This design was run with a modified .lib file in place of the original IHP SG13G2 PDK's. Gate delays, capacitances and power were changed (see the excerpt below), so these are not the results of the original IHP SG13G2. The PDK's .lef, .gds and wire RC files are unchanged.

<file path="config.mk">
export PLATFORM = ihp-sg13g2
export DESIGN_NAME = spi_cmd_sequencer
export DESIGN_NICKNAME = d
export VERILOG_FILES = /design/src/rtl/spi_sys_pkg.sv /design/src/rtl/spi_result_serializer.sv /design/src/rtl/spi_cmd_sequencer.sv
export SDC_FILE = /design/constraint.sdc
export NUM_CORES = 1
export LEC_CHECK = 0
export BUFFER_PORTS_ARGS = -buffer_cell sg13g2_buf_4
export CAP_MARGIN = 40
export CORE_UTILIZATION = 55
export CTS_BUF_LIST = sg13g2_buf_8
export CTS_CLUSTER_SIZE = 8
export DETAILED_ROUTE_END_ITERATION = 8
export LIB_FILES = /design/modified/sg13g2_stdcell_typ_1p20V_25C.lib
export PLACE_DENSITY = 0.89
export SYNTH_ARGS = -nofsm -noshare
export SYNTH_HDL_FRONTEND = slang
export SYNTH_SLANG_ARGS = --single-unit
</file>
<file path="constraint.sdc">
create_clock -name clk -period 6.1 [get_ports clk]
set_input_delay 1.83 -clock clk [delete_from_list [all_inputs] [get_ports clk]]
set_output_delay 1.83 -clock clk [all_outputs]
set_load 0.005 [all_outputs]
</file>
<file path="src/rtl/spi_sys_pkg.sv">
// Shared command codes, state encoding and size defaults for the SPI command path.
// Included by the sequencer and the result serializer.
package spi_sys_pkg;

  localparam int N_DEF       = 4;
  localparam int A_W_DEF     = 16;
  localparam int B_W_DEF     = 8;
  localparam int R_W_DEF     = 32;
  localparam int RUN_TMO_DEF = 4096;

  localparam logic [7:0] CMD_LOAD_A = 8'h10;
  localparam logic [7:0] CMD_LOAD_B = 8'h20;
  localparam logic [7:0] CMD_START  = 8'h30;
  localparam logic [7:0] CMD_READ   = 8'h40;
  localparam logic [7:0] CMD_STATUS = 8'h50;
  localparam logic [7:0] CMD_ABORT  = 8'hFF;

  typedef enum logic [2:0] {
    ST_IDLE,
    ST_LOAD_A,
    ST_LOAD_B,
    ST_RUN,
    ST_READ
  } state_t;

  function automatic logic [7:0] status_byte(input logic err, input logic irq,
                                             input logic busy, input logic active);
    return {4'b0000, err, irq, busy, active};
  endfunction

endpackage

</file>
<file path="src/rtl/spi_result_serializer.sv">
// Walks the result matrix byte by byte (little-endian per element) and drives the MISO byte.
// A result byte reaches tx_data two clocks after the request; status bytes load the next clock.
module spi_result_serializer
  import spi_sys_pkg::*;
#(
  parameter int R_W = R_W_DEF
) (
  input  logic           clk,
  input  logic           rst,
  input  logic           i_start,
  input  logic           i_adv,
  input  logic           i_clr,
  input  logic           i_stat_vld,
  input  logic [7:0]     i_stat_dat,
  input  logic [R_W-1:0] i_res_rd_data,
  output logic [3:0]     o_res_rd_addr,
  output logic [7:0]     o_tx_data,
  output logic           o_tx_valid,
  output logic           o_at_last
);

  logic [5:0] r_idx;
  logic [3:0] r_addr;
  logic [1:0] r_pend;
  logic [7:0] r_tx_data;
  logic       r_tx_valid;
  logic [5:0] w_idx_inc;
  logic [7:0] w_res_byte;

  assign w_idx_inc  = r_idx + 6'd1;
  assign w_res_byte = i_res_rd_data[{r_idx[1:0], 3'b000} +: 8];
  assign o_at_last  = (r_idx == 6'd63);

  // r_pend[0]: address just issued; r_pend[1]: read data is now valid at the memory port
  always_ff @(posedge clk or posedge rst) begin
    if (rst) begin
      r_idx      <= '0;
      r_addr     <= '0;
      r_pend     <= '0;
      r_tx_data  <= '0;
      r_tx_valid <= 1'b0;
    end else begin
      r_tx_valid <= 1'b0;
      r_pend     <= {r_pend[0], 1'b0};
      if (r_pend[1]) begin
        r_tx_data  <= w_res_byte;
        r_tx_valid <= 1'b1;
      end
      if (i_clr) begin
        r_idx  <= '0;
        r_addr <= '0;
        r_pend <= '0;
      end else if (i_start) begin
        r_idx  <= '0;
        r_addr <= '0;
        r_pend <= 2'b01;
      end else if (i_adv) begin
        if (o_at_last) begin
          r_idx      <= '0;
          r_addr     <= '0;
          r_pend     <= '0;
          r_tx_data  <= 8'h00;
          r_tx_valid <= 1'b1;
        end else begin
          r_idx  <= w_idx_inc;
          r_addr <= w_idx_inc[5:2];
          r_pend <= 2'b01;
        end
      end
      if (i_stat_vld) begin
        r_tx_data  <= i_stat_dat;
        r_tx_valid <= 1'b1;
      end
    end
  end

  assign o_res_rd_addr = r_addr;
  assign o_tx_data     = r_tx_data;
  assign o_tx_valid    = r_tx_valid;

endmodule

</file>
<file path="src/rtl/spi_cmd_sequencer.sv">
// Decodes SPI command bytes, loads A/B operands, starts and times the systolic core,
// and hands result/status bytes to the serializer for MISO.
module spi_cmd_sequencer
  import spi_sys_pkg::*;
#(
  parameter int N       = N_DEF,
  parameter int A_W     = A_W_DEF,
  parameter int B_W     = B_W_DEF,
  parameter int R_W     = R_W_DEF,
  parameter int RUN_TMO = RUN_TMO_DEF
) (
  input  logic           clk,
  input  logic           rst,
  input  logic           rx_valid,
  input  logic [7:0]     rx_data,
  output logic [7:0]     tx_data,
  output logic           tx_valid,
  output logic           a_wr_en,
  output logic [3:0]     a_wr_addr,
  output logic [A_W-1:0] a_wr_data,
  output logic           b_wr_en,
  output logic [3:0]     b_wr_addr,
  output logic [B_W-1:0] b_wr_data,
  output logic           core_start,
  input  logic           core_done,
  output logic [3:0]     res_rd_addr,
  input  logic [R_W-1:0] res_rd_data,
  output logic           irq,
  output logic           busy,
  output logic           err
);

  localparam int         TMO_W   = $clog2(RUN_TMO);
  localparam logic [3:0] LAST_EL = 4'(N*N-1);

  state_t         r_state, w_state_nxt, w_eff_state;
  logic [3:0]     r_a_cnt, w_a_cnt_nxt;
  logic           r_a_half, w_a_half_nxt;
  logic [7:0]     r_a_lo, w_a_lo_nxt;
  logic [3:0]     r_b_cnt, w_b_cnt_nxt;
  logic [TMO_W-1:0] r_tmo, w_tmo_nxt;
  logic           r_irq, w_irq_nxt;
  logic           r_err, w_err_nxt;
  logic           r_core_start, w_core_start_nxt;
  logic           r_a_wr_en, w_a_wr_en_nxt;
  logic [3:0]     r_a_wr_addr, w_a_wr_addr_nxt;
  logic [A_W-1:0] r_a_wr_data, w_a_wr_data_nxt;
  logic           r_b_wr_en, w_b_wr_en_nxt;
  logic [3:0]     r_b_wr_addr, w_b_wr_addr_nxt;
  logic [B_W-1:0] r_b_wr_data, w_b_wr_data_nxt;
  logic           w_ser_start, w_ser_adv, w_ser_clr, w_stat_vld, w_ser_at_last;
  logic [7:0]     w_stat_dat;

  always_ff @(posedge clk or posedge rst) begin
    if (rst) begin
      r_state      <= ST_IDLE;
      r_a_cnt      <= '0;
      r_a_half     <= 1'b0;
      r_a_lo       <= '0;
      r_b_cnt      <= '0;
      r_tmo        <= '0;
      r_irq        <= 1'b0;
      r_err        <= 1'b0;
      r_core_start <= 1'b0;
      r_a_wr_en    <= 1'b0;
      r_a_wr_addr  <= '0;
      r_a_wr_data  <= '0;
      r_b_wr_en    <= 1'b0;
      r_b_wr_addr  <= '0;
      r_b_wr_data  <= '0;
    end else begin
      r_state      <= w_state_nxt;
      r_a_cnt      <= w_a_cnt_nxt;
      r_a_half     <= w_a_half_nxt;
      r_a_lo       <= w_a_lo_nxt;
      r_b_cnt      <= w_b_cnt_nxt;
      r_tmo        <= w_tmo_nxt;
      r_irq        <= w_irq_nxt;
      r_err        <= w_err_nxt;
      r_core_start <= w_core_start_nxt;
      r_a_wr_en    <= w_a_wr_en_nxt;
      r_a_wr_addr  <= w_a_wr_addr_nxt;
      r_a_wr_data  <= w_a_wr_data_nxt;
      r_b_wr_en    <= w_b_wr_en_nxt;
      r_b_wr_addr  <= w_b_wr_addr_nxt;
      r_b_wr_data  <= w_b_wr_data_nxt;
    end
  end

  always_comb begin
    w_eff_state      = r_state;
    w_state_nxt      = r_state;
    w_a_cnt_nxt      = r_a_cnt;
    w_a_half_nxt     = r_a_half;
    w_a_lo_nxt       = r_a_lo;
    w_b_cnt_nxt      = r_b_cnt;
    w_tmo_nxt        = r_tmo;
    w_irq_nxt        = r_irq;
    w_err_nxt        = r_err;
    w_core_start_nxt = 1'b0;
    w_a_wr_en_nxt    = 1'b0;
    w_a_wr_addr_nxt  = r_a_wr_addr;
    w_a_wr_data_nxt  = r_a_wr_data;
    w_b_wr_en_nxt    = 1'b0;
    w_b_wr_addr_nxt  = r_b_wr_addr;
    w_b_wr_data_nxt  = r_b_wr_data;
    w_ser_start      = 1'b0;
    w_ser_adv        = 1'b0;
    w_ser_clr        = 1'b0;
    w_stat_vld       = 1'b0;
    w_stat_dat       = 8'h00;

    // Run completion resolves before the byte of the same cycle is decoded
    if (r_state == ST_RUN) begin
      if (core_done) begin
        w_eff_state = ST_IDLE;
        w_irq_nxt   = 1'b1;
      end else if (r_tmo == TMO_W'(RUN_TMO-1)) begin
        w_eff_state = ST_IDLE;
        w_err_nxt   = 1'b1;
      end else begin
        w_tmo_nxt = r_tmo + 1'b1;
      end
    end
    w_state_nxt = w_eff_state;

    if (rx_valid) begin
      case (w_eff_state)
        ST_IDLE: begin
          case (rx_data)
            CMD_LOAD_A: begin
              w_state_nxt  = ST_LOAD_A;
              w_a_cnt_nxt  = '0;
              w_a_half_nxt = 1'b0;
            end
            CMD_LOAD_B: begin
              w_state_nxt = ST_LOAD_B;
              w_b_cnt_nxt = '0;
            end
            CMD_START: begin
              w_state_nxt      = ST_RUN;
              w_core_start_nxt = 1'b1;
              w_irq_nxt        = 1'b0;
              w_tmo_nxt        = '0;
            end
            CMD_READ: begin
              w_state_nxt = ST_READ;
              w_irq_nxt   = 1'b0;
              w_ser_start = 1'b1;
            end
            CMD_STATUS: begin
              w_stat_vld = 1'b1;
              w_stat_dat = status_byte(w_err_nxt, w_irq_nxt, 1'b0, 1'b0);
              w_err_nxt  = 1'b0;
            end
            CMD_ABORT: ;
            default: w_err_nxt = 1'b1;
          endcase
        end
        ST_RUN: begin
          if (rx_data == CMD_STATUS) begin
            w_stat_vld = 1'b1;
            w_stat_dat = status_byte(w_err_nxt, w_irq_nxt, 1'b1, 1'b1);
            w_err_nxt  = 1'b0;
          end
        end
        ST_LOAD_A: begin
          // 0xFF is only a command between elements; inside an element it is data
          if (!r_a_half && rx_data == CMD_ABORT) begin
            w_state_nxt = ST_IDLE;
            w_a_cnt_nxt = '0;
          end else if (!r_a_half) begin
            w_a_lo_nxt   = rx_data;
            w_a_half_nxt = 1'b1;
          end else begin
            w_a_wr_en_nxt   = 1'b1;
            w_a_wr_addr_nxt = r_a_cnt;
            w_a_wr_data_nxt = A_W'({rx_data, r_a_lo});
            w_a_half_nxt    = 1'b0;
            if (r_a_cnt == LAST_EL) begin
              w_state_nxt = ST_IDLE;
              w_a_cnt_nxt = '0;
            end else begin
              w_a_cnt_nxt = r_a_cnt + 4'd1;
            end
          end
        end
        ST_LOAD_B: begin
          if (rx_data == CMD_ABORT) begin
            w_state_nxt = ST_IDLE;
            w_b_cnt_nxt = '0;
          end else begin
            w_b_wr_en_nxt   = 1'b1;
            w_b_wr_addr_nxt = r_b_cnt;
            w_b_wr_data_nxt = B_W'(rx_data);
            if (r_b_cnt == LAST_EL) begin
              w_state_nxt = ST_IDLE;
              w_b_cnt_nxt = '0;
            end else begin
              w_b_cnt_nxt = r_b_cnt + 4'd1;
            end
          end
        end
        ST_READ: begin
          if (rx_data == CMD_ABORT) begin
            w_state_nxt = ST_IDLE;
            w_ser_clr   = 1'b1;
          end else begin
            w_ser_adv = 1'b1;
            if (w_ser_at_last) w_state_nxt = ST_IDLE;
          end
        end
        default: w_state_nxt = ST_IDLE;
      endcase
    end
  end

  spi_result_serializer #(
    .R_W (R_W)
  ) u_serializer (
    .clk           (clk),
    .rst           (rst),
    .i_start       (w_ser_start),
    .i_adv         (w_ser_adv),
    .i_clr         (w_ser_clr),
    .i_stat_vld    (w_stat_vld),
    .i_stat_dat    (w_stat_dat),
    .i_res_rd_data (res_rd_data),
    .o_res_rd_addr (res_rd_addr),
    .o_tx_data     (tx_data),
    .o_tx_valid    (tx_valid),
    .o_at_last     (w_ser_at_last)
  );

  assign a_wr_en    = r_a_wr_en;
  assign a_wr_addr  = r_a_wr_addr;
  assign a_wr_data  = r_a_wr_data;
  assign b_wr_en    = r_b_wr_en;
  assign b_wr_addr  = r_b_wr_addr;
  assign b_wr_data  = r_b_wr_data;
  assign core_start = r_core_start;
  assign irq        = r_irq;
  assign err        = r_err;
  assign busy       = (r_state == ST_RUN);

endmodule

</file>
<file path="ihp-sg13g2_excerpts/config.mk">
# From ihp-sg13g2/config.mk (excerpt)
# The design's config.mk overrides what is set with ?=.
export DONT_USE_CELLS += \
sg13g2_lgcp_1 \
sg13g2_sighold \
sg13g2_slgcp_1 \
sg13g2_dfrbp_2
export CORE_MARGIN ?= 17.5
export PLACE_DENSITY ?= 0.65
export MIN_ROUTING_LAYER    ?= Metal2
export MAX_ROUTING_LAYER    ?= Metal5
</file>
<file path="ihp-sg13g2_excerpts/tech.lef">
# From ihp-sg13g2/lef/sg13g2_tech.lef (excerpt)
LAYER Metal2
  TYPE ROUTING ;
  DIRECTION VERTICAL ;
  PITCH 0.48 ;
  WIDTH 0.20 ;
END Metal2
LAYER Metal3
  TYPE ROUTING ;
  DIRECTION HORIZONTAL ;
  PITCH 0.42 ;
  WIDTH 0.20 ;
END Metal3
LAYER Metal4
  TYPE ROUTING ;
  DIRECTION VERTICAL ;
  PITCH 0.48 ;
  WIDTH 0.20 ;
END Metal4
LAYER Metal5
  TYPE ROUTING ;
  DIRECTION HORIZONTAL ;
  PITCH 0.42 ;
  WIDTH 0.20 ;
END Metal5
# From ihp-sg13g2/lef/sg13g2_stdcell.lef (excerpt)
SITE CoreSite
  CLASS CORE ;
  SIZE 0.48 BY 3.78 ;
END CoreSite
</file>
<file path="ihp-sg13g2_excerpts/setRC.tcl">
# From ihp-sg13g2/setRC.tcl (excerpt)
# kohm/um and pF/um, for estimates until the routed wires are extracted.
set_layer_rc -layer Metal2 -resistance 2.53519E-03 -capacitance 1.69121E-04
set_layer_rc -layer Metal3 -resistance 1.54329E-03 -capacitance 1.82832E-04
set_layer_rc -layer Metal4 -resistance 6.31424E-04 -capacitance 1.66454E-04
set_layer_rc -layer Metal5 -resistance 6.84051E-04 -capacitance 8.57431E-05
set_wire_rc -signal -resistance 2.07259E-03 -capacitance 1.73072E-04
set_wire_rc -clock -resistance 2.48603E-03 -capacitance 1.44812E-04
</file>
<file path="ihp-sg13g2_excerpts/modified/cells.lib">
/* modified .lib (not the original values) */
/* Excerpt of the modified library that the flow read. Cells: for some kinds of gate, the type with
   the most instances after synthesis of run 1. Some cells of the worst setup path after layout of
   run 1 are included. Some of that path's arcs have their delay table, with only the index points
   near the path's slews and loads. Of an arc's conditions, only those that set its delay on the
   path are kept. The other tables are samples, cut to their first index points. Everything else is
   left out. */
/* /design/modified/sg13g2_stdcell_typ_1p20V_25C.lib (modified) */
library (sg13g2_stdcell_typ_1p20V_25C) {
  delay_model : table_lookup;
  capacitive_load_unit (1,pf);
  leakage_power_unit : "1pW";
  time_unit : "1ns";
  voltage_unit : "1V";
  nom_voltage : 1.2;
  power_lut_template (POWER_7x7ds1) {
    variable_1 : input_transition_time;
    variable_2 : total_output_net_capacitance;
  }
  lu_table_template (TIMING_DELAY_7x7ds1) {
    variable_1 : input_net_transition;
    variable_2 : total_output_net_capacitance;
  }
  power_lut_template (passive_POWER_7x1ds1) {
    variable_1 : input_transition_time;
  }
  cell (sg13g2_a21o_1) {
    area : 12.7008;
    pin (X) {
      direction : "output";
      function : "((A1*A2)+B1)";
      timing () {
        related_pin : "A2";
        timing_sense : positive_unate;
        timing_type : combinational;
        when : "!B1";
        cell_rise (TIMING_DELAY_7x7ds1) {
          index_1 ("0.6408, 1.263");
          index_2 ("0.001, 0.0234, 0.039");
          values ( \
            "0.394527, 0.529201, 0.604494", \
            "0.51723, 0.671153, 0.746854" \
          );
        }
      }
    }
    pin (A1) {
      direction : "input";
      capacitance : 0.00222842;
      rise_capacitance : 0.00222218;
      fall_capacitance : 0.00223466;
    }
    pin (A2) {
      direction : "input";
      capacitance : 0.00230202;
      rise_capacitance : 0.00233814;
      fall_capacitance : 0.00226589;
    }
    pin (B1) {
      direction : "input";
      capacitance : 0.00215794;
      rise_capacitance : 0.00221069;
      fall_capacitance : 0.00210519;
    }
  }
  cell (sg13g2_a21oi_1) {
    area : 9.072;
    cell_leakage_power : 83.5682;
    pin (Y) {
      direction : "output";
      function : "!((A1*A2)+B1)";
      internal_power () {
        related_pin : "B1";
        rise_power (POWER_7x7ds1) {
          index_1 ("0.0186, 0.0966, 0.174");
          index_2 ("0.001, 0.0234");
          values ( \
            "0.00242526, 0.00290915", \
            "0.00236097, 0.00264001", \
            "0.00252751, 0.00255723" \
          );
        }
      }
    }
    pin (A1) {
      direction : "input";
      capacitance : 0.00247141;
      rise_capacitance : 0.00244845;
      fall_capacitance : 0.00249437;
    }
    pin (A2) {
      direction : "input";
      capacitance : 0.00250058;
      rise_capacitance : 0.00253857;
      fall_capacitance : 0.00246259;
    }
    pin (B1) {
      direction : "input";
      capacitance : 0.0023602;
      rise_capacitance : 0.00241802;
      fall_capacitance : 0.00230239;
    }
  }
  cell (sg13g2_a221oi_1) {
    area : 14.5152;
    pin (Y) {
      direction : "output";
      function : "!((A1*A2)+(B1*B2)+C1)";
      timing () {
        related_pin : "B1";
        timing_sense : negative_unate;
        timing_type : combinational;
        when : "(A1 * !A2 * B2 * !C1)";
        cell_rise (TIMING_DELAY_7x7ds1) {
          index_1 ("0.0966, 0.174, 0.3294");
          index_2 ("0.0234, 0.039, 0.0648");
          values ( \
            "0.554115, 0.788973, 1.17619", \
            "0.598259, 0.833707, 1.22152", \
            "0.683876, 0.924154, 1.31336" \
          );
        }
      }
    }
    pin (A1) {
      direction : "input";
      capacitance : 0.00243257;
      rise_capacitance : 0.00241182;
      fall_capacitance : 0.00245332;
    }
    pin (A2) {
      direction : "input";
      capacitance : 0.00246203;
      rise_capacitance : 0.00250162;
      fall_capacitance : 0.00242244;
    }
    pin (B1) {
      direction : "input";
      capacitance : 0.00239811;
      rise_capacitance : 0.00239129;
      fall_capacitance : 0.00240494;
    }
    pin (B2) {
      direction : "input";
      capacitance : 0.00247688;
      rise_capacitance : 0.0025299;
      fall_capacitance : 0.00242387;
    }
    pin (C1) {
      direction : "input";
      capacitance : 0.00234184;
      rise_capacitance : 0.00240536;
      fall_capacitance : 0.00227831;
    }
  }
  cell (sg13g2_and2_1) {
    area : 9.072;
    cell_leakage_power : 50.9157;
    pin (X) {
      direction : "output";
      function : "(A*B)";
      timing () {
        related_pin : "A";
        timing_sense : positive_unate;
        timing_type : combinational;
        cell_rise (TIMING_DELAY_7x7ds1) {
          index_1 ("0.0186, 0.0966, 0.174");
          index_2 ("0.001, 0.0234");
          values ( \
            "0.0775681, 0.158046", \
            "0.11523, 0.196847", \
            "0.139945, 0.222528" \
          );
        }
      }
    }
    pin (A) {
      direction : "input";
      capacitance : 0.00216118;
      rise_capacitance : 0.00216271;
      fall_capacitance : 0.00215963;
    }
    pin (B) {
      direction : "input";
      capacitance : 0.0021557;
      rise_capacitance : 0.00220107;
      fall_capacitance : 0.00211033;
    }
  }
  cell (sg13g2_buf_1) {
    area : 7.2576;
    cell_leakage_power : 52.9522;
    pin (X) {
      direction : "output";
      function : "A";
      timing () {
        related_pin : "A";
        timing_sense : positive_unate;
        timing_type : combinational;
        cell_rise (TIMING_DELAY_7x7ds1) {
          index_1 ("0.0186, 0.0966");
          index_2 ("0.001, 0.0234, 0.039");
          values ( \
            "0.0740543, 0.171819, 0.236748", \
            "0.123632, 0.22235, 0.287384" \
          );
        }
      }
    }
    pin (A) {
      direction : "input";
      capacitance : 0.00199178;
      rise_capacitance : 0.0020176;
      fall_capacitance : 0.00196596;
    }
  }
  cell (sg13g2_buf_4) {
    area : 14.5152;
    pin (X) {
      direction : "output";
      function : "A";
      timing () {
        related_pin : "A";
        timing_sense : positive_unate;
        timing_type : combinational;
        cell_rise (TIMING_DELAY_7x7ds1) {
          index_1 ("0.0186, 0.0966");
          index_2 ("0.001, 0.0936");
          values ( \
            "0.105585, 0.218243", \
            "0.167717, 0.282137" \
          );
        }
      }
    }
    pin (A) {
      direction : "input";
      capacitance : 0.00325789;
      rise_capacitance : 0.0033961;
      fall_capacitance : 0.0031197;
    }
  }
  cell (sg13g2_dfrbpq_1) {
    area : 48.9888;
    cell_leakage_power : 387.992;
    pin (Q) {
      direction : "output";
      function : "IQ";
      timing () {
        related_pin : "CLK";
        timing_sense : non_unate;
        timing_type : rising_edge;
        cell_rise (TIMING_DELAY_7x7ds1) {
          index_1 ("0.0186, 0.0966");
          index_2 ("0.001, 0.0234, 0.039");
          values ( \
            "0.186011, 0.263652, 0.315198", \
            "0.230721, 0.309045, 0.360729" \
          );
        }
      }
    }
    pin (CLK) {
      direction : "input";
      capacitance : 0.00204956;
      rise_capacitance : 0.00219732;
      fall_capacitance : 0.00187718;
      internal_power () {
        rise_power (passive_POWER_7x1ds1) {
          index_1 ("0.0186, 0.0966");
          values ( \
            "0.0122619, 0.0118332" \
          );
        }
      }
    }
    pin (D) {
      direction : "input";
      capacitance : 0.00105052;
      rise_capacitance : 0.00104305;
      fall_capacitance : 0.00105799;
    }
    pin (RESET_B) {
      direction : "input";
      capacitance : 0.00376413;
      rise_capacitance : 0.00377148;
      fall_capacitance : 0.003758;
    }
    ff (IQ,IQN) {
      clear : "RESET_B'";
      clocked_on : "CLK";
      next_state : "D";
    }
  }
  cell (sg13g2_inv_1) {
    area : 5.4432;
    cell_leakage_power : 37.1719;
    pin (Y) {
      direction : "output";
      function : "!(A)";
      timing () {
        related_pin : "A";
        timing_sense : negative_unate;
        timing_type : combinational;
        cell_rise (TIMING_DELAY_7x7ds1) {
          index_1 ("0.0186, 0.0966");
          index_2 ("0.001, 0.0234, 0.039");
          values ( \
            "0.0230325, 0.0950845, 0.143513", \
            "0.0446134, 0.142664, 0.193023" \
          );
        }
      }
    }
    pin (A) {
      direction : "input";
      capacitance : 0.00203589;
      rise_capacitance : 0.00207263;
      fall_capacitance : 0.00199915;
    }
  }
  cell (sg13g2_mux2_1) {
    area : 18.144;
    cell_leakage_power : 179.827;
    pin (X) {
      direction : "output";
      function : "(!S*A0)+(S*A1)";
      timing () {
        related_pin : "A0";
        timing_sense : positive_unate;
        timing_type : combinational;
        cell_rise (TIMING_DELAY_7x7ds1) {
          index_1 ("0.0186, 0.0966");
          index_2 ("0.001, 0.0234, 0.039");
          values ( \
            "0.103424, 0.195873, 0.253983", \
            "0.149915, 0.242799, 0.301036" \
          );
        }
      }
      internal_power () {
        related_pin : "S";
        rise_power (POWER_7x7ds1) {
          index_1 ("0.0186, 0.0966");
          index_2 ("0.001, 0.0234");
          values ( \
            "0.00825986, 0.00860621", \
            "0.00817674, 0.00850552" \
          );
        }
      }
    }
    pin (A0) {
      direction : "input";
      capacitance : 0.00236347;
      rise_capacitance : 0.00239956;
      fall_capacitance : 0.00232737;
    }
    pin (A1) {
      direction : "input";
      capacitance : 0.00245192;
      rise_capacitance : 0.00248787;
      fall_capacitance : 0.00241597;
    }
    pin (S) {
      direction : "input";
      capacitance : 0.00429276;
      rise_capacitance : 0.0043321;
      fall_capacitance : 0.00425343;
    }
  }
  cell (sg13g2_nand3_1) {
    area : 9.072;
    cell_leakage_power : 47.0798;
    pin (Y) {
      direction : "output";
      function : "!(A*B*C)";
      timing () {
        related_pin : "B";
        timing_sense : negative_unate;
        timing_type : combinational;
        cell_fall (TIMING_DELAY_7x7ds1) {
          index_1 ("0.0966, 0.174, 0.3294");
          index_2 ("0.001, 0.0234");
          values ( \
            "0.0832659, 0.234218", \
            "0.101259, 0.267342", \
            "0.125519, 0.323953" \
          );
        }
      }
    }
    pin (A) {
      direction : "input";
      capacitance : 0.00267819;
      rise_capacitance : 0.00271164;
      fall_capacitance : 0.00264473;
    }
    pin (B) {
      direction : "input";
      capacitance : 0.00279883;
      rise_capacitance : 0.00289687;
      fall_capacitance : 0.00270079;
    }
    pin (C) {
      direction : "input";
      capacitance : 0.00277063;
      rise_capacitance : 0.00288323;
      fall_capacitance : 0.00265802;
    }
  }
  cell (sg13g2_nand4_1) {
    area : 10.8864;
    pin (Y) {
      direction : "output";
      function : "!(A*B*C*D)";
      timing () {
        related_pin : "D";
        timing_sense : negative_unate;
        timing_type : combinational;
        cell_fall (TIMING_DELAY_7x7ds1) {
          index_1 ("0.0966, 0.174, 0.3294");
          index_2 ("0.001, 0.0234, 0.039");
          values ( \
            "0.114234, 0.304484, 0.43354", \
            "0.132825, 0.329108, 0.458728", \
            "0.160114, 0.371716, 0.504595" \
          );
        }
      }
    }
    pin (A) {
      direction : "input";
      capacitance : 0.00267006;
      rise_capacitance : 0.0026993;
      fall_capacitance : 0.00264081;
    }
    pin (B) {
      direction : "input";
      capacitance : 0.00279962;
      rise_capacitance : 0.00288949;
      fall_capacitance : 0.00270973;
    }
    pin (C) {
      direction : "input";
      capacitance : 0.00281704;
      rise_capacitance : 0.00291873;
      fall_capacitance : 0.00271534;
    }
    pin (D) {
      direction : "input";
      capacitance : 0.00278939;
      rise_capacitance : 0.00290278;
      fall_capacitance : 0.002676;
    }
  }
  cell (sg13g2_nor2_1) {
    area : 7.2576;
    cell_leakage_power : 29.8525;
    pin (Y) {
      direction : "output";
      function : "!(A+B)";
    }
    pin (A) {
      direction : "input";
      capacitance : 0.00261498;
      rise_capacitance : 0.00259047;
      fall_capacitance : 0.00263949;
    }
    pin (B) {
      direction : "input";
      capacitance : 0.00251039;
      rise_capacitance : 0.00257378;
      fall_capacitance : 0.00244699;
    }
  }
  cell (sg13g2_nor2b_1) {
    area : 9.072;
    pin (Y) {
      direction : "output";
      function : "!(A+!B_N)";
      timing () {
        related_pin : "B_N";
        timing_sense : positive_unate;
        timing_type : combinational;
        cell_rise (TIMING_DELAY_7x7ds1) {
          index_1 ("0.0966, 0.174");
          index_2 ("0.001, 0.0234");
          values ( \
            "0.161306, 0.362587", \
            "0.194293, 0.395851" \
          );
        }
      }
    }
    pin (A) {
      direction : "input";
      capacitance : 0.00251419;
      rise_capacitance : 0.00257775;
      fall_capacitance : 0.00245064;
    }
    pin (B_N) {
      direction : "input";
      capacitance : 0.0019487;
      rise_capacitance : 0.00197467;
      fall_capacitance : 0.00192274;
    }
  }
  cell (sg13g2_o21ai_1) {
    area : 9.072;
    cell_leakage_power : 59.5208;
    pin (Y) {
      direction : "output";
      function : "!((A1+A2)*B1)";
      timing () {
        related_pin : "A1";
        timing_sense : negative_unate;
        timing_type : combinational;
        cell_rise (TIMING_DELAY_7x7ds1) {
          index_1 ("0.0186, 0.0966, 0.174");
          index_2 ("0.001, 0.0234, 0.039");
          values ( \
            "0.0688467, 0.230336, 0.340914", \
            "0.0982087, 0.263713, 0.374582", \
            "0.117301, 0.292278, 0.403553" \
          );
        }
      }
    }
    pin (A1) {
      direction : "input";
      capacitance : 0.00350641;
      rise_capacitance : 0.00360275;
      fall_capacitance : 0.00341008;
    }
    pin (A2) {
      direction : "input";
      capacitance : 0.00347422;
      rise_capacitance : 0.00366864;
      fall_capacitance : 0.00327981;
    }
    pin (B1) {
      direction : "input";
      capacitance : 0.00333802;
      rise_capacitance : 0.0034316;
      fall_capacitance : 0.00324443;
    }
  }
  cell (sg13g2_or2_1) {
    area : 9.072;
    cell_leakage_power : 40.2132;
    pin (X) {
      direction : "output";
      function : "(A+B)";
      timing () {
        related_pin : "A";
        timing_sense : positive_unate;
        timing_type : combinational;
        cell_rise (TIMING_DELAY_7x7ds1) {
          index_1 ("0.0186, 0.0966, 0.174");
          index_2 ("0.001, 0.0234, 0.039");
          values ( \
            "0.0698947, 0.151703, 0.20556", \
            "0.115978, 0.198435, 0.252357", \
            "0.145696, 0.229231, 0.283103" \
          );
        }
      }
    }
    pin (A) {
      direction : "input";
      capacitance : 0.00175281;
      rise_capacitance : 0.0017461;
      fall_capacitance : 0.00175951;
    }
    pin (B) {
      direction : "input";
      capacitance : 0.00163096;
      rise_capacitance : 0.00166776;
      fall_capacitance : 0.00159414;
    }
  }
  cell (sg13g2_xor2_1) {
    area : 14.5152;
    cell_leakage_power : 86.864;
    pin (X) {
      direction : "output";
      function : "(A^B)";
      timing () {
        related_pin : "A";
        timing_sense : non_unate;
        timing_type : combinational;
        cell_rise (TIMING_DELAY_7x7ds1) {
          index_1 ("0.0186, 0.0966");
          index_2 ("0.001, 0.0234, 0.039");
          values ( \
            "0.0657733, 0.213547, 0.314757", \
            "0.0978204, 0.250619, 0.352158" \
          );
        }
      }
    }
    pin (A) {
      direction : "input";
      capacitance : 0.00459622;
      rise_capacitance : 0.00465092;
      fall_capacitance : 0.0045415;
    }
    pin (B) {
      direction : "input";
      capacitance : 0.00410849;
      rise_capacitance : 0.00417342;
      fall_capacitance : 0.00404356;
    }
  }
}
</file>
(results with the modified .lib)
Use of the excerpt's cells after synthesis of run 1:

Instances and area
* dfrbpq_1: count 86, area 4213.0 µm²
* mux2_1: count 44, area 798.3 µm²
* a21oi_1: count 31, area 281.2 µm²
* nor2_1: count 28, area 203.2 µm²
* nand3_1: count 18, area 163.3 µm²
* inv_1: count 17, area 92.5 µm²
* o21ai_1: count 16, area 145.2 µm²
* buf_1: count 16, area 116.1 µm²
* nor2b_1: count 15, area 136.1 µm²
* nand4_1: count 12, area 130.6 µm²
* buf_4: count 6, area 87.1 µm²
* or2_1: count 6, area 54.4 µm²
* and2_1: count 5, area 45.4 µm²
* xor2_1: count 4, area 58.1 µm²
* a21o_1: count 3, area 38.1 µm²
* a221oi_1: count 2, area 29.0 µm²
* types not in the excerpt (20): count 93, area 1280.9 µm²
* total: count 402, area 7872.6 µm²

Cell delays on the worst setup path of the routed design of run 1:

With extracted wires. A load is pins plus wire; the timer also models wire resistance, so a delay can differ from the table's value at that load.

* path kind: input -> register
* arrival at the input port: 1.8300 ns

Arcs
* buf_4: arc A to X, edge in and out rise to rise, input wire delay 0.0000 ns, input transition 0.0001 ns, fanout 4, load 0.0196 pF, arc delay 0.1132 ns, arrival at the output 1.9433 ns
* buf_1: arc A to X, edge in and out rise to rise, input wire delay 0.0004 ns, input transition 0.0521 ns, fanout 6, load 0.0228 pF, arc delay 0.1909 ns, arrival at the output 2.1346 ns
* nor2b_1: arc B_N to Y, edge in and out rise to rise, input wire delay 0.0002 ns, input transition 0.1489 ns, fanout 2, load 0.0069 pF, arc delay 0.2366 ns, arrival at the output 2.3714 ns
* nand4_1: arc D to Y, edge in and out rise to fall, input wire delay 0.0000 ns, input transition 0.1193 ns, fanout 1, load 0.0034 pF, arc delay 0.1399 ns, arrival at the output 2.5114 ns
* a221oi_1: arc B1 to Y, edge in and out fall to rise, input wire delay 0.0000 ns, input transition 0.1181 ns, fanout 6, load 0.0286 pF, arc delay 0.6446 ns, arrival at the output 3.1560 ns
* a21o_1: arc A2 to X, edge in and out rise to rise, input wire delay 0.0006 ns, input transition 0.6965 ns, fanout 1, load 0.0098 pF, arc delay 0.4591 ns, arrival at the output 3.6156 ns
* nand3_1: arc B to Y, edge in and out rise to fall, input wire delay 0.0002 ns, input transition 0.1088 ns, fanout 1, load 0.0032 pF, arc delay 0.1008 ns, arrival at the output 3.7166 ns

* arrival time: 3.7167 ns
* data required time: 6.2902 ns
* slack: 2.5736 ns

(results with the modified .lib)
==> results.toml, run 1 <==
[routing]
wire_per_inst_um = 29.57
drt_wl_total_um = 15320
antenna_violating_nets_post_route = 0
route.detailed.drc = 0
number_of_optimization_iterations_in_the_first_detailed_route_pass = 4
first_iter_violations = 255
via_per_inst = 6.625
vias = 3432

[clock_tree]
clkSlewWorstSetupHoldPaths_ps = 50
cts_hold_buffers = 0
root_buffer_cell = "buf_8"
cts_tree = "done"
cts.path.max_buffers = 2
cts_setup_buffers = 0
clock_sink_total = 86
post_cts_resize_count = 0
clock_tree.htree_level_count = 4
number_of_cts_inserted_buffers = 17
clkLatencyLatePin_ps = 340

[final_layout]
finish.utilization_pct = 68.24
num_antenna_cells = 0
fillCellCount = 595
mostFrequentLayoutCells = "buf_4 (94), dfrbpq_1 (86), mux2_1 (44), a21oi_1 (31), buf_1 (29)"
final_common_cell = "buf_4"
regArea_sq_mm = 0.004213
footprint_of_the_multi_input_gates_sq_mm = 0.003182
fin_nets = 554
final_cell_count_no_fill = 518
flow.area_growth_from_synthesis_pct = 20.90
proportion_of_layout_cells_with_a_drive_suffix_above_1_pct = 23.36

[floorplanning]
ioPinCount = 95
core_region_area_sq_mm = 0.01395
die_area_sq_mm = 0.02391
die_x_um = 154.6
initial_core_util_pct = 56.44
fp.dieH_um = 154.6
rows = 31
num_tap_cells = 0

[hold_path]
min_path_type = "flop to flop"

[timing]
post-route-min-period_ps = 3526
layout_worst_path_cycle_share_pct = 57.81
timing.final.ws_setup_ps = 2574
hold_violations = 0
rsz0062_at_grt = "false"
timing.fmax_mhz = 283.6
setup_viol = 0
worstMarginPinSlew_ps = 696.5
skew_ps = 7.543
report.final.slew_viol_count = 0
timing.setup.tns_ps = 0
worst_slew_margin_rel_pct = 72.22
drv_fanout = 1

[synthesis]
synthSimpleGateAreaFrac_pct = 18.90
syn_inst = 402
sequential_element_share_of_the_synthesized_area_pct = 53.51
synth_top_area_share_pct = 53.51
synth_compound_gate_area_share_pct = 6.407
syn_avg_cell_area_sq_um = 19.58
synth.area.top_cells = "dfrbpq_1 (54%), mux2_1 (10%), mux4_1 (3.9%)"
ys_dominant_reg_cell = "dfrbpq_1"
post_synth_mux_area_share_pct = 14.01
synthesis.area_sq_mm = 0.007873
synth.net_count = 446
ys_ff_latch = 86
yosys_warnings = 1
synth_comb_area_leader = "simple AND/OR/NAND/NOR gates"
synth_cell_types = 36
post-synth-top-area-cell = "dfrbpq_1"
synthXorXnorAreaFrac_pct = 1.106

[critical_path]
timing.critical_path.fanout_max = 6
critPathCaptureType = "flop"
critPathKind = "primary input to flop"
worst_ep_arrival_time_ps = 3720
start_kind = "primary input"
timing.critical_path.required_ps = 6290

[outcome]
failed_checks = "fanout limit"
status = "finished with violations"

[global_route]
grt_antenna_before_repair = 0
grt_start_max_net_pins = 17
grtUsageTotal_pct = 8.820
vias_in_the_first_global_route = 3451
grt_first_pass_wirelength_um = 24010
grt-ovfl-total = 0

[placed_design]
hpwl_um = 11990
placed_cells_incl_taps = 491
gp_congestion = 0.4926
buffer_ports.inserted = 94
pre_cts_setup_slack_ps = 2347

[power]
power_per_cell_area_mw_per_mm2 = 177.0
power.static_leakage_uw = 0.1879
finalPower_uw = 1685
vdd_drop_max_uv = 1575

[flow_run]
drv_cap = 0
-- per-stage QoR --
| step | cell area (sq um) | hold slack [ps] |
|---|---|---|
| 3_3_place_gp | 9063 | 306.4 |
| 4_1_cts | 9518 | 318.6 |
| 2_1_floorplan | 7873 | 298.8 |
| 5_1_grt | 9518 | 330.8 |
| 3_5_place_dp | 9063 | 308.3 |
| 6_report | 9518 | 325.2 |
-- registers in the layout, summed over array words and instances (netlist names) --
| register | count |
|---|---|
| b_wr_addr | 4 |
| core_start | 1 |
| irq | 1 |
| r_state | 3 |
| u_serializer.o_tx_data | 8 |
| r_tmo | 12 |
| b_wr_en | 1 |
| r_b_cnt | 4 |
| u_serializer.r_pend | 2 |
| err | 1 |
| u_serializer.r_idx | 2 |
| a_wr_data | 16 |
| u_serializer.o_tx_valid | 1 |
| b_wr_data | 8 |
| r_a_lo | 8 |
| a_wr_addr | 4 |
| u_serializer.o_res_rd_addr | 4 |
| r_a_half | 1 |
| a_wr_en | 1 |
| r_a_cnt | 4 |
-- path summary, 6_finish.rpt --
kind	startpoint	end	slack [ps]	cells past startpoint
min in group asynchronous	rst	u_serializer.r_pend[1]	1810	2
setup / recovery	rx_data[4]	r_a_cnt[2]	2570	7
max in group asynchronous	rst	r_b_cnt[1]	2950	6
setup reg to reg	r_tmo[7]	r_a_cnt[2]	3820	5
hold reg to reg	u_serializer.r_pend[0]	u_serializer.r_pend[1]	330	2
hold / removal	u_serializer.r_pend[0]	u_serializer.r_pend[1]	330	2
-- cells in the mapped netlist (3+ instances only) --
cell,number
dfrbpq_1,86
mux2_1,44
a21oi_1,31
nor2_1,28
nand3_1,18
inv_1,17
nand2_1,17
buf_1,16
nor3_1,16
o21ai_1,16
nor2b_1,15
nand4_1,12
mux4_1,8
buf_2,7
nand2b_1,7
buf_4,6
or2_1,6
and2_1,5
buf_8,5
nor4_1,5
and3_1,4
nor4_2,4
xor2_1,4
a21o_1,3
and4_1,3
nand3b_1,3
or3_1,3
-- layer usage --
layer   share of wire, %  GRT usage [%]  wire, um  vias to the layer above
Metal4               5.3         0.6522       816                        0
Metal5                 0              0         0                        -
Metal3                42          12.86      6466                      107
Metal2                52          23.06      8036                     1610
Metal1                 -              -         -                     1715
-- layout make-up --
class	instances	share of cell area, %
repair buffers	123	16.55
flip-flops and latches	86	44.26
inverters	17	0.9722
clock inverters	10	0.5719
clock buffers	17	4.213
multi-input cells	265	33.44
-- where the power goes --
group	switching, uW	internal (uW)
clock	125	181
combinational	109	182
sequential	58.3	1030
total	292	1390
-- kinds of logic after synthesis --
group	count (synthesis)
compound gates	53
xor+xnor	6
buf+inv	51
flops	86
mux	52
simple gates	154
-- worst max-delay path, cell delays in order --
cell and delay (ps):
buf_4 110, buf_1 190, nor2b_1 240, nand4_1 140, a221oi_1 640, a21o_1 460, nand3_1 100
Note: power is estimated with default switching activity, not from simulation.
==> run 2: changes to the inputs <==
clock period = 3.4 ns   (was 6.1 ns; I/O delays follow)
(results with the modified .lib)
==> run 2 against run 1 <==
The flow still finishes with violations (fanout limit). Final area increased by 0.53%. Routed wire length shrank 2.3%. Highest routed layer unchanged. Core utilization grew 0.36 points. Power increased by 79%. Die area unchanged.
==> results.toml, run 2 (synthesis gave the netlist of run 1 again) <==
[critical_path]
worstSetupPathDepth = 7
worst-r2r-setup-slack_ps = 1180
cp_cell_sequence = "buf_4 -> buf_1 -> nor2b_1 -> nand4_1 -> a221oi_1 -> a21o_1 -> nand3_1"
cp_num_buf_inv = 2
worst_ep_arrival_time_ps = 2920
critPathCaptureType = "flop"
worstRegToRegCells = 5
critical-path-max-stage-delay_ps = 600
cpLargestDelayFamily = "compound AO/OA/AOI/OAI gates"
start_kind = "primary input"
timing.critical_path.required_ps = 3600
worst_path_max_delay_cell = "a221oi_1"
critPathKind = "primary input to flop"
timing.critical_path.fanout_max = 8

[timing]
setup_viol = 0
layout_worst_path_cycle_share_pct = 80.04
rsz0062_at_grt = "false"
timing.final.ws_setup_ps = 678.8
post-route-min-period_ps = 2721
worstMarginPinSlew_ps = 636.6
timing.setup.tns_ps = 0
worst_slew_margin_rel_pct = 74.61
skew_ps = 7.116
report.final.slew_viol_count = 0
timing.fmax_mhz = 367.5
drv_fanout = 1
hold_violations = 0

[hold_path]
min_path_type = "flop to flop"
hold-path-cell-count = 2

[final_layout]
final_cell_count_no_fill = 525
largest_register_ff_count = 16
proportion_of_layout_cells_with_a_drive_suffix_above_1_pct = 23.05
fin_nets = 561
flow.area_growth_from_synthesis_pct = 21.55
mostFrequentLayoutCells = "buf_4 (94), dfrbpq_1 (86), mux2_1 (44), buf_1 (36), a21oi_1 (31)"
footprint_of_the_multi_input_gates_sq_mm = 0.003182
fillCellCount = 626
final_common_cell = "buf_4"
num_antenna_cells = 0
regArea_sq_mm = 0.004213

[routing]
wire_per_inst_um = 28.50
via_per_inst = 6.497
vias = 3411
drt_wl_total_um = 14960
route.detailed.drc = 0
number_of_optimization_iterations_in_the_first_detailed_route_pass = 4
antenna_violating_nets_post_route = 0
first_iter_violations = 242

[clock_tree]
cts.path.max_buffers = 2
cts_hold_buffers = 0
clock_sink_total = 86
cts_tree = "done"
root_buffer_cell = "buf_8"
clkSlewWorstSetupHoldPaths_ps = 50
clock_tree.htree_level_count = 4
number_of_cts_inserted_buffers = 17
cts_setup_buffers = 0
post_cts_resize_count = 0
clkLatencyLatePin_ps = 340

[floorplanning]
ioPinCount = 95
initial_core_util_pct = 56.44
num_tap_cells = 0
die_area_sq_mm = 0.02391
fp.dieH_um = 154.6
die_x_um = 154.6
rows = 31
core_region_area_sq_mm = 0.01395

[placed_design]
hpwl_um = 11790
placed_cells_incl_taps = 498
gp_congestion = 0.4842
pre_cts_setup_slack_ps = 497.6
buffer_ports.inserted = 94

[outcome]
failed_checks = "fanout limit"
status = "finished with violations"

[global_route]
grt_antenna_before_repair = 0
grt_start_max_net_pins = 17
vias_in_the_first_global_route = 3528
grt-ovfl-total = 0
grtUsageTotal_pct = 8.808
grt_first_pass_wirelength_um = 23900

[power]
power_per_cell_area_mw_per_mm2 = 316.0
power.static_leakage_uw = 0.1852
vdd_drop_max_uv = 3762

[flow_run]
drv_cap = 0
-- run 2: changes by cell type in the layout (fill, tap and decap cells not counted) --
cell / before / now
buf_1: 29 / 36
-- run 2: power breakdown --
part / internal, uW / switching (uW)
registers: 1850 / 97.0
logic: 328 / 201
clock network: 324 / 227
total: 2500 / 525
-- run 2: per-stage QoR --
stage / total power, uW / instance area (sq um) / hold slack [ps] / util (%)
2_1_floorplan: 2218 / 7873 / 298.8 / -
3_3_place_gp: 2464 / 9099 / 307.8 / 65.23
3_5_place_dp: 2493 / 9114 / 323.9 / 65.34
4_1_cts: 3036 / 9569 / 335.7 / 68.60
5_1_grt: 3144 / 9569 / 346.2 / 68.60
6_report: 3024 / 9569 / 331.9 / 68.60
-- run 2: metal layers --
metal	routed length [um]	global-route usage [%]	vias to the layer above	part of all wire (%)
Metal4	696	0.4220	0	4.7
Metal2	7795	22.71	1568	52
Metal1	-	-	1721	-
Metal3	6468	13.26	122	43
Metal5	0	0	-	0
-- run 2: worst reg2reg max path, delay by kind of cell (launching register included) --
family	cells	stage delay (ps)
AO/OA/AOI/OAI	2	1060
flip-flops	1	270
AND/OR/NAND/NOR	3	740
-- run 2: final timing paths --
path / startpoint / endpoint
min in group asynchronous: rst / a_wr_data[13]
max: rx_data[4] / r_a_cnt[2]
min: u_serializer.r_pend[0] / u_serializer.r_pend[1]
min reg2reg: u_serializer.r_pend[0] / u_serializer.r_pend[1]
max in group asynchronous: rst / r_b_cnt[1]
max reg2reg: r_tmo[7] / r_a_cnt[2]
-- run 2: final cells by class --
type / count / share of cell area, %
Clock buffer: 17 / 4.190
Clock inverter: 10 / 0.5688
Inverter: 17 / 0.9670
Multi-Input combinational cell: 265 / 33.26
Sequential cell: 86 / 44.03
Timing Repair Buffer: 130 / 16.99
==> run 3: changes to the inputs <==
CORE_UTILIZATION = 51   (was 55)
PLACE_DENSITY = 0.87   (was 0.89)
clock period = 2.3 ns   (was 3.4 ns; I/O delays follow)
(results with the modified .lib)
==> run 3 against run 2 <==
Via count is 1.5% higher. The flow still finishes with violations (fanout limit). Cell count is 2.3% higher. Highest routed layer unchanged. Sequential power is 48% higher. Setup slack worse by 350 ps. Combinational power is 43% higher. First-iteration DRC count is 25% lower. Largest cell class unchanged. Critical path type is now flop to flop. Largest power group unchanged. Clock skew is 1.8 ps lower. Die area is 6.0% higher. Routed wire length hardly changed. Register-to-register slack worse by 860 ps. Sequential share of layout area is 0.79 points lower. Count of clock-buffer cells in the layout stayed put.
==> results.toml, run 3 (synthesis gave the netlist of run 1 again) <==
[final_layout]
final_cell_area_sq_mm = 0.009743
final_cell_count_no_fill = 537
mostFrequentLayoutCells = "buf_4 (94), dfrbpq_1 (86), mux2_1 (44), buf_1 (40), a21oi_1 (31)"
largest_register_ff_count = 16
fin_nets = 573
final_common_cell = "buf_4"
flow.area_growth_from_synthesis_pct = 23.76
proportion_of_layout_cells_with_a_drive_suffix_above_1_pct = 24.02
num_antenna_cells = 0

[critical_path]
timing.critical_path.fanout_max = 7
critPathKind = "flop to flop"
reg2reg_from = "r_state[1]"
critPathCaptureType = "flop"
timing.critical_path.required_ps = 2480
start_kind = "flop"
worst_ep_arrival_time_ps = 2160
cp-startpoint = "r_state[1]"

[floorplanning]
num_tap_cells = 0
die_x_um = 159.2
fp.dieH_um = 159.2
core_region_area_sq_mm = 0.01498
rows = 32
ioPinCount = 95
die_area_sq_mm = 0.02536
initial_core_util_pct = 52.56

[routing]
number_of_optimization_iterations_in_the_first_detailed_route_pass = 4
wire_per_inst_um = 27.86
via_per_inst = 6.445
route.detailed.drc = 0
antenna_violating_nets_post_route = 0
wl_metal2_um = 8092
first_iter_violations = 181
wl_metal3_um = 6454
vias = 3461
detailroute.wirelength.metal4_um = 412
drt_wl_total_um = 14960

[timing]
timing.final.ws_setup_ps = 324.6
drv_fanout = 1
timing.fmax_mhz = 506.2
rsz0062_at_grt = "false"
worst_slew_margin_rel_pct = 81.33
skew_ps = 5.320
post-route-min-period_ps = 1975
layout_worst_path_cycle_share_pct = 85.89
report.final.slew_viol_count = 0
setup_viol = 0
worstMarginPinSlew_ps = 468.1
hold_violations = 0

[clock_tree]
clock_sink_total = 86
clkLatencyLatePin_ps = 350
clkSlewWorstSetupHoldPaths_ps = 50
clock_tree.htree_level_count = 4
post_cts_resize_count = 0
root_buffer_cell = "buf_8"
number_of_cts_inserted_buffers = 17
cts.path.max_buffers = 2
cts_setup_buffers = 0
cts_hold_buffers = 0
cts_tree = "done"

[global_route]
grtUsageTotal_pct = 8.091
grt-ovfl-total = 0
grt_start_max_net_pins = 17
grt_antenna_before_repair = 0
grt_first_pass_wirelength_um = 23700
vias_in_the_first_global_route = 3572

[placed_design]
gp_congestion = 0.5419
post_dp_cell_area_sq_mm = 0.009288
buffer_ports.inserted = 94
pre_cts_setup_slack_ps = -9.371
hpwl_um = 11820
placed_cells_incl_taps = 510

[power]
power_per_cell_area_mw_per_mm2 = 456.1
vdd_drop_max_uv = 3617
power.static_leakage_uw = 0.2143

[outcome]
status = "finished with violations"
failed_checks = "fanout limit"

[hold_path]
hold_path_startpoint = "u_serializer.r_pend[0]"
min_path_type = "flop to flop"

[flow_run]
drv_cap = 0
-- run 3: cell count changes in the layout (fill, tap and decap cells not counted) --
cell	previous run	this run
buf_1	36	40
buf_2	0	3
buf_8	17	22
-- run 3: cell type report --
cell class	count	area, sq um
clock buffers	17	401.0
clock inverters	10	54.43
fillers	672	5236
inverters	17	92.53
multi-input cells	265	3182
flip-flops and latches	86	4213
repair buffers	142	1800
-- run 3: critical path, stage by stage (launching register included) --
cell	delay (ps)
dfrbpq_1	330
nand3b_1	290
nor2_1	350
a221oi_1	330
buf_1	250
and2_1	130
a21oi_1	120
-- run 3: through the flow --
stage	utilization, %	power (uW)	hold slack [ps]	setup TNS [ps]
3_3_place_gp	62.00	3644	307.5	0
6_report	65.04	4444	322.7	0
4_1_cts	65.04	4471	336.6	0
3_5_place_dp	62.00	3676	310.8	-16.86
2_1_floorplan	-	3279	298.8	0
5_1_grt	65.04	4628	345.5	0
-- run 3: power by group --
| group | switching [uW] | internal, uW | total, uW |
|---|---|---|---|
| registers | 153 | 2730 | 2880 |
| logic | 263 | 492 | 755 |
| clock network | 326 | 479 | 805 |
-- run 3: worst paths after layout --
check                                              end  slack, ps  cells after the start
worst max-delay path                        r_a_cnt[0]        320                      6
worst min-delay path            u_serializer.r_pend[1]        320                      2
worst max register to register              r_a_cnt[0]        320                      6
worst min register to register  u_serializer.r_pend[1]        320                      2
max in group asynchronous                      a_wr_en        860                      4
min in group asynchronous                 b_wr_data[0]        790                      2
-- run 3: per-layer routing --
layer | GRT usage [%] | vias to the layer above | share of wire (%)
Metal1 | - | 1752 | -
Metal2 | 20.91 | 1597 | 54
Metal3 | 12.46 | 112 | 43
Metal4 | 0 | 0 | 2.8
Metal5 | 0 | - | 0
